### config.mk
export PLATFORM = asap7
export DESIGN_NAME = fft_frame_loader
export DESIGN_NICKNAME = d
export VERILOG_FILES = /design/src/rtl/fft_frame_loader.sv
export SDC_FILE = /design/constraint.sdc
export NUM_CORES = 1
export LEC_CHECK = 0
export BUFFER_PORTS_ARGS = -buffer_cell BUFx2_ASAP7_75t_R
export CAP_MARGIN = 20
export CORE_MARGIN = 1
export CORE_UTILIZATION = 40
export CORNER = BC
export CTS_CLUSTER_SIZE = 12
export DETAILED_ROUTE_END_ITERATION = 10
export PLACE_DENSITY_LB_ADDON = 0.15
export SKIP_LAST_GASP = 1
export SLEW_MARGIN = 10
export SYNTH_ARGS = -nofsm -noshare
export SYNTH_HDL_FRONTEND = slang
export SYNTH_SLANG_ARGS = --single-unit
### constraint.sdc
# times in ps, capacitances in fF
create_clock -name clock -period 227 [get_ports clock]
set_input_delay 68.1 -clock clock [delete_from_list [all_inputs] [get_ports clock]]
set_output_delay 68.1 -clock clock [all_outputs]
set_load 2 [all_outputs]
### src/rtl/fft_frame_loader.sv
// UART-to-FFT frame sequencer: sync hunt, LE sample assembly, buffer writes,
// FFT start/hold-off, inter-byte timeout abort and busy-drop counting.
module fft_frame_loader #(
  parameter int N_SAMPLES   = 64,
  parameter int ADDR_W      = 6,
  parameter logic [7:0] SYNC_BYTE = 8'hA5,
  parameter int TIMEOUT_CYC = 4340,
  parameter int TMR_W       = 16
) (
  input  logic              clock,
  input  logic              clr_n,
  input  logic              rx_valid,
  input  logic [7:0]        rx_data,
  output logic              wr_en,
  output logic [ADDR_W-1:0] wr_addr,
  output logic [15:0]       wr_data,
  output logic              fft_start,
  input  logic              fft_done,
  output logic              busy,
  output logic              frame_err,
  output logic [7:0]        drop_cnt
);

  typedef enum logic [2:0] {
    IDLE, LO, HI, START, WAIT_FFT
  } state_t;

  localparam logic [TMR_W-1:0]  TMR_LAST = TMR_W'(TIMEOUT_CYC - 1);
  localparam logic [ADDR_W-1:0] IDX_LAST = ADDR_W'(N_SAMPLES - 1);

  state_t              state, state_nx;
  logic [ADDR_W-1:0]   idx, idx_nx;
  logic [7:0]          lo, lo_nx;
  logic [TMR_W-1:0]    tmr, tmr_nx;
  logic                wr_en_nx, start_nx, busy_nx, err_nx;
  logic [ADDR_W-1:0]   wr_addr_nx;
  logic [15:0]         wr_data_nx;
  logic [7:0]          drop_nx;

  always_ff @(posedge clock or negedge clr_n) begin
    if (!clr_n) begin
      state     <= IDLE;
      idx       <= '0;
      lo        <= '0;
      tmr       <= '0;
      wr_en     <= 1'b0;
      wr_addr   <= '0;
      wr_data   <= '0;
      fft_start <= 1'b0;
      busy      <= 1'b0;
      frame_err <= 1'b0;
      drop_cnt  <= '0;
    end else begin
      state     <= state_nx;
      idx       <= idx_nx;
      lo        <= lo_nx;
      tmr       <= tmr_nx;
      wr_en     <= wr_en_nx;
      wr_addr   <= wr_addr_nx;
      wr_data   <= wr_data_nx;
      fft_start <= start_nx;
      busy      <= busy_nx;
      frame_err <= err_nx;
      drop_cnt  <= drop_nx;
    end
  end

  always_comb begin
    state_nx   = state;
    idx_nx     = idx;
    lo_nx      = lo;
    tmr_nx     = '0;
    wr_en_nx   = 1'b0;
    wr_addr_nx = wr_addr;
    wr_data_nx = wr_data;
    start_nx   = 1'b0;
    busy_nx    = busy;
    err_nx     = 1'b0;
    drop_nx    = drop_cnt;
    unique case (state)
      IDLE: begin
        if (rx_valid && rx_data == SYNC_BYTE) begin
          state_nx = LO;
          busy_nx  = 1'b1;
          idx_nx   = '0;
        end
      end
      LO, HI: begin
        if (rx_valid) begin
          if (state == LO) begin
            lo_nx    = rx_data;
            state_nx = HI;
          end else begin
            wr_en_nx   = 1'b1;
            wr_addr_nx = idx;
            wr_data_nx = {rx_data, lo};
            if (idx == IDX_LAST) begin
              state_nx = START;
            end else begin
              idx_nx   = idx + 1'b1;
              state_nx = LO;
            end
          end
        end else if (tmr == TMR_LAST) begin
          state_nx = IDLE;
          err_nx   = 1'b1;
          busy_nx  = 1'b0;
          idx_nx   = '0;
        end else begin
          tmr_nx = tmr + 1'b1;
        end
      end
      START: begin
        start_nx = 1'b1;
        state_nx = WAIT_FFT;
      end
      WAIT_FFT: begin
        if (fft_done) begin
          state_nx = IDLE;
          busy_nx  = 1'b0;
        end
      end
      default: state_nx = IDLE;
    endcase
    // bytes arriving while the FFT owns the buffer are lost
    if ((state == START || state == WAIT_FFT) && rx_valid
        && drop_cnt != 8'hFF)
      drop_nx = drop_cnt + 1'b1;
  end

endmodule

==> results of run 1 <==
[cells in the mapped netlist (2+ instances only)]
library cell,count
INVx3,2
BUFx3,6
AND2x2,16
OA211x2,4
OR5x1,2
OAI22x1,4
AO21x1,24
XNOR2x2,3
BUFx6f,2
INVx1,49
DFFASRHQNx1,67
NOR3x1,3
OAI21x1,6
OR2x2,4
XOR2x2,4
AND3x1,17
OR4x1,6
AND4x1,10
NOR2x1,14
OR3x1,14
AO21x2,2
AOI21x1,5
NAND2x1,31
OA21x2,16
BUFx2,7
[final cells by class]
| class | count | area, sq um |
|---|---|---|
| Clock buffer | 12 | 1.56 |
| Multi-Input combinational cell | 195 | 19.9 |
| Clock inverter | 4 | 0.365 |
| Tap cell | 80 | 2.33 |
| Timing Repair Buffer | 68 | 5.88 |
| Inverter | 52 | 2.35 |
| Sequential cell | 67 | 25.4 |
| Tie cell | 67 | 2.93 |
| Fill cell | 677 | 58.3 |
[cell families after synthesis]
group | after synthesis | share of synthesized area [%]
AOI/OAI and AO/OA | 66 | 14.6
xor gates and xnor gates | 8 | 2.64
buffers and inverters | 68 | 7.72
DFF | 67 | 51.7
other | 1 | 0.0890
and+or+nand+nor | 121 | 23.2
[state kept, by name, summed over array words and instances (netlist names)]
register	flops
frame_err	1
wr_addr	6
busy	1
wr_data	16
fft_start	1
idx	6
state	3
tmr	16
lo	8
wr_en	1
drop_cnt	8
[power by group through the flow]
stage / registers (mW) / clock network [mW] / logic (mW)
final: 0.647 / 0.358 / 0.708
after floorplan: 0.644 / 0 / 0.536
after global routing: 0.655 / 0.377 / 0.746
after detailed placement: 0.659 / 0 / 0.711
after global placement: 0.658 / 0 / 0.708
after CTS: 0.648 / 0.364 / 0.714
[per-layer routing]
metal  GRT usage [%]  routed length (um)  part of all wire, %
M2              15.3                 344                   40
M3              12.6                 411                   48
M4              2.16                  77                  8.9
M5              2.52                  28                  3.2
M6                 0                   0                    0
M7                 0                   0                    0
[per-stage QoR]
| stage | instance area (sq um) | hold slack (ps) |
|---|---|---|
| finish | 60.7 | 26.5 |
| floorplan | 52.0 | 37.9 |
| detailed placement | 58.8 | 40.0 |
| global placement | 58.8 | 39.4 |
| global route | 60.7 | 24.5 |
| CTS | 60.7 | 25.5 |
[worst max path at each step]
| stage | startpoint | to |
|---|---|---|
| final | state[0]$_DFFE_PN0P_ | wr_data[8]$_DFFE_PN0P_ |
| after global routing | state[0]$_DFFE_PN0P_ | idx[1]$_DFFE_PN0P_ |
| after CTS | state[0]$_DFFE_PN0P_ | idx[1]$_DFFE_PN0P_ |
| after detailed placement | rx_valid | idx[1]$_DFFE_PN0P_ |
| after global placement | rx_valid | idx[3]$_DFFE_PN0P_ |
| after floorplan | rx_valid | idx[3]$_DFFE_PN0P_ |
==> metrics, run 1 <==
Routed Antenna Nets=0; Synth Cell Area=49.1 sq um; DR iter-0 viols=101; commonest cells after routing, fill and taps aside=67 x DFFASRHQNx1, 67 x TIEHIx1, 49 x INVx1, 45 x BUFx2, 31 x NAND2x1; Levels on crit path=6; Max VDD drop=0.0109 V; die span in x=13.1 um; Core Box Area=119 sq um; sw frac=35.8%; run status=finished, final reports clean; CTS Root Cell=BUFx4; gr ovfl total=0; Slowest-stage cell, CP=DFFASRHQNx1; Cells after Synth=331; Routed WL=862 um; WP data arrival=247 ps; f_max=4680 MHz; CTS resizes=0; Final Skew=3.25 ps; Synth top area share=51.7%; port bufs=45; vias in the first global route=3115; Top Ports=46; P per Cell Area=28200 nW/um^2; final setup fails=0; Remaining DRCs=0; crit path capture type=flop; Slew headroom=75.0%; initial core utilization=41.3%; Async SR Flop Fraction=100%; post-synthesis sequential area ratio=51.7%; DIE AREA=171 sq um; Final Non-Filler Cells=545; first-pass GRT wire length=1440 um; worst slew pin tran=80.1 ps; vias=3280; setup ws final=13.1 ps; DR pass1 iterations=2; CP Data Required Time=260 ps; Post-DP HPWL=646 um; CP Class=reg2reg; share of layout cells above drive strength 1=30.8%; Clock Tree Buf Depth=2; RSZ-0062 raised after global routing=false; Area Overhead vs Synth=23.6%; CTS tree=built; combinational power share=41.3%; Nets=472; Via density=6.02; WL per Instance=1.58 um; worst hold start=fft_done; fin crit period=214 ps; synth unique cells=38; WP buf/inv=3; crit-path max FO=35; Hold EP=state[2]$_DFFE_PN0P_; internal reg-to-reg setup slack=13 ps; Fin Setup TNS=0 ps; largest net degree at the start of global routing=36; Crit Reg-Reg Startpoint=state[0]$_DFFE_PN0P_; Clk pwr share=20.9%; Reg2Reg Depth=6; setup bufs post-CTS=0; placed insts=529; Tot GR Track Use=6.60%; diodes inserted=0; crit path launch type=flop; Seq cells post-synth=67; Clock Latency Late Sink=47 ps; RR Endpoint=wr_data[8]$_DFFE_PN0P_; crit-path max cell delay=59 ps; Yosys warnings=1; Post-Syn Area per Cell=0.148 sq um; final worst-path cycle share=94.2%; Die Height=13.1 um; Worst-path clk slew=18 ps; NetSw=0.614 mW; sequential power share=37.8%; Top FF cell, synth=DFFASRHQNx1; Hold Path Class=in2reg; RePlAce Congestion=0.535; critical path's top delay family=buffers and inverters; Final Max Slew Viols=0; post-layout util=51.0%; CTS Sinks=67; Leak=29.8 nW; WHS Path Cells=2; CTS buffer count=9; Critical Path, Cell by Cell=INVx1 > OR4x1 > INVx3 > BUFx24 > AND2x2 > AO21x1; Core Rows=40; max cap viols=0; total power=1.71 mW; Synth area leaders=DFFASRHQNx1 52%, NAND2x1 5.5%, INVx1 4.4%, AO21x1 4.3%, OA21x2 3.3%; Place WS=6.83 ps; H-tree depth=3; final count of hold timing violations=0; Pint=1.10 mW; area leader, netlist=DFFASRHQNx1; hold_buf cts=0
Power figures use the tool's default switching activity.
==> inputs of run 2 (changes only) <==
--- a/config.mk
+++ b/config.mk
@@ -5,6 +5,7 @@
 export SDC_FILE = /design/constraint.sdc
 export NUM_CORES = 1
 export LEC_CHECK = 0
+export ABC_AREA = 1
 export BUFFER_PORTS_ARGS = -buffer_cell BUFx2_ASAP7_75t_R
 export CAP_MARGIN = 20
 export CORE_MARGIN = 1
==> metrics, run 2 <==
post-synthesis adder-cell area fraction=0% (unchanged); Yosys warnings=1 (unchanged); compound-cell area share of the yosys netlist=13.8% (-0.78 points); die span in x=13.4 um (+2.5%); CP Class=reg2reg; Post-Syn Area per Cell=0.143 sq um (-3.5%); synth unique cells=32 (-16%); P per Cell Area=32900 nW/um^2 (+16%); Clock Latency Late Sink=46 ps (about the same); worst slew pin tran=90.6 ps (+10.4 ps); RSZ-0062 raised after global routing=false; Area Overhead vs Synth=22.1%; critical path's top delay family=simple AND/OR/NAND/NOR gates; Final Max Slew Viols=0 (unchanged); Fillers=698 (+3.1%); gr ovfl total=0 (unchanged); vias=3352 (+2.2%); Routed Antenna Nets=0 (unchanged); post-synthesis sequential area ratio=48.7% (-3.0 points); simple-gate portion of the synthesized area=29.1% (+5.9 points); top flop regs=tmr: 16 flops, wr_data: 16 flops; Leak=28.7 nW (-3.7%); Synth Cell Area=52.1 sq um (+6.1%); Nets=508 (+7.6%); CTS tree=built; final setup fails=0 (unchanged); post-route cell area=63.6 sq um (+4.8%); Clock Tree Buf Depth=2 (unchanged); CTS Root Cell=BUFx4; Tot GR Track Use=6.48% (-0.11 points); Synth top area share=48.7% (-3.0 points); final worst-path cycle share=95.2% (+0.97 points); XOR/XNOR share of the synthesized area=0.951% (-1.7 points); fin crit period=216 ps (+2.21 ps); Async SR Flop Fraction=100% (unchanged); DR pass1 iterations=3 (+1); Critical Path, Cell by Cell=BUFx3 > INVx3 > AND3x2 > OAI21x1 > OAI21x1 > NOR3x1 > NOR2x2; Cells after Synth=364 (+10%); area leader, netlist=DFFASRHQNx1; Top FF cell, synth=DFFASRHQNx1; Synth area leaders=DFFASRHQNx1 49%, NOR2x1 9.6%, NAND2x1 5.9%, AO21x1 5.7%, INVx1 5.0%; DIE AREA=180 sq um (+5.1%); WL per Instance=1.51 um (-4.8%); hold_buf cts=0 (unchanged); f_max=4630 MHz (-1.0%); CP Data Required Time=259 ps (about the same); Top Ports=46 (unchanged); final count of hold timing violations=0 (unchanged); run status=finished, final reports clean; Max VDD drop=0.00902 V (-18%); Slew headroom=71.7% (-3.3 points); vias in the first global route=3252 (+4.4%); Hold Path Class=in2async; setup ws final=10.9 ps (-2.21 ps); CTS Sinks=67 (unchanged); top cells by count, synth=67 x DFFASRHQNx1, 59 x INVx1, 57 x NOR2x1; Slowest-stage cell, CP=DFFASRHQNx1; crit-path max FO=7 (-80%); port bufs=45 (unchanged); Most Frequent Cell on Critical Path=OAI21x1; H-tree depth=3 (unchanged); CTS buffer count=9 (unchanged); diodes inserted=0 (unchanged); crit path capture type=flop; Core Rows=41 (+2.5%); dpl cell area=61.3 sq um (+4.3%); Worst-path clk slew=15 ps (-2 ps); WP data arrival=248 ps (about the same); Final Skew=2.49 ps (-0.760 ps); most common cell in the synthesized netlist=DFFASRHQNx1; first-pass GRT wire length=1480 um (+3.0%); Via density=5.76 (-4.3%); largest net degree at the start of global routing=24 (-33%); Post-DP HPWL=664 um (+2.8%); share of layout cells above drive strength 1=22.8% (-8.0 points); DR iter-0 viols=88 (-13%); commonest cells after routing, fill and taps aside=67 x DFFASRHQNx1, 67 x TIEHIx1, 59 x INVx1, 57 x NOR2x1, 46 x BUFx2; Seq cells post-synth=67 (unchanged); Core Box Area=126 sq um (+5.5%); Fin Setup TNS=0 ps (unchanged); WP buf/inv=2 (-1); max cap viols=0 (unchanged); crit-path max cell delay=54 ps (-4 ps); Place WS=-6.01 ps (-12.8 ps); RePlAce Congestion=0.523 (-2.2%); Routed WL=876 um (+1.6%); largest family of logic cells by synthesized area=simple AND/OR/NAND/NOR gates; crit path launch type=flop; Die Height=13.4 um (+2.5%); initial core utilization=41.5% (+0.22 points); Remaining DRCs=0 (unchanged); post-layout util=50.7% (-0.33 points)
## run 2: path summary, 6_finish.rpt
kind | slack (ps) | end | start | cells after the start
worst min-delay path | 29 | drop_cnt[0]$_DFFE_PN0P_ | clr_n | 1
worst max register to register | 11 | idx[2]$_DFFE_PN0P_ | state[0]$_DFFE_PN0P_ | 7
min in group clock | 37 | lo[1]$_DFFE_PN0P_ | rx_data[1] | 2
max in group asynchronous | 137 | lo[3]$_DFFE_PN0P_ | clr_n | 2
worst max-delay path | 11 | idx[2]$_DFFE_PN0P_ | state[0]$_DFFE_PN0P_ | 7
worst min register to register | 42 | drop_cnt[1]$_DFFE_PN0P_ | drop_cnt[1]$_DFFE_PN0P_ | 1
## run 2: area by class of cell
cell class                 instances  area (sq um)  area share, %
sequential                        67          25.4           39.9
multi-input combinational        222          22.9           36.0
timing repair buffer              62          4.88           7.67
inverter                          67          3.16           4.97
tie                               67          2.93           4.60
tap                               82          2.39           3.76
clock buffer                      15          1.98           3.12
## run 2: cell families after synthesis
family / count (synthesis)
xor+xnor: 3
compound gates: 69
flops: 67
simple gates: 150
other cells: 1
buf+inv: 74
## run 2: power breakdown
| group | switching, mW | internal, mW |
|---|---|---|
| Combinational | 0.588 | 0.418 |
| Clock | 0.152 | 0.218 |
| Sequential | 0.115 | 0.600 |
| Total | 0.855 | 1.24 |
## run 2: routing by layer
| metal | vias up | global-route usage, % | routed length, um |
|---|---|---|---|
| M6 | 0 | 0 | 0 |
| M2 | 1853 | 14.4 | 353 |
| M7 | - | 0 | 0 |
| M1 | 1326 | - | - |
| M4 | 47 | 1.96 | 50 |
| M5 | 0 | 3.24 | 44 |
| M3 | 126 | 12.5 | 427 |
## run 2: what timing repair did
action | CTS | global route
gates resized for setup | 0 | 1
pin swaps | 0 | 0
setup endpoints to repair | 2 | 9
setup buffers | 2 | 2
## run 2: metrics by stage
stage | total power, mW | cells | hold slack (ps)
6_report | 2.09 | 582 | 28.9
5_1_grt | 2.18 | 582 | 29.8
4_1_cts | 2.10 | 580 | 31.8
3_5_place_dp | 1.72 | 563 | 42.1
3_3_place_gp | 1.71 | 563 | 41.4
2_1_floorplan | 1.52 | 430 | 40.2
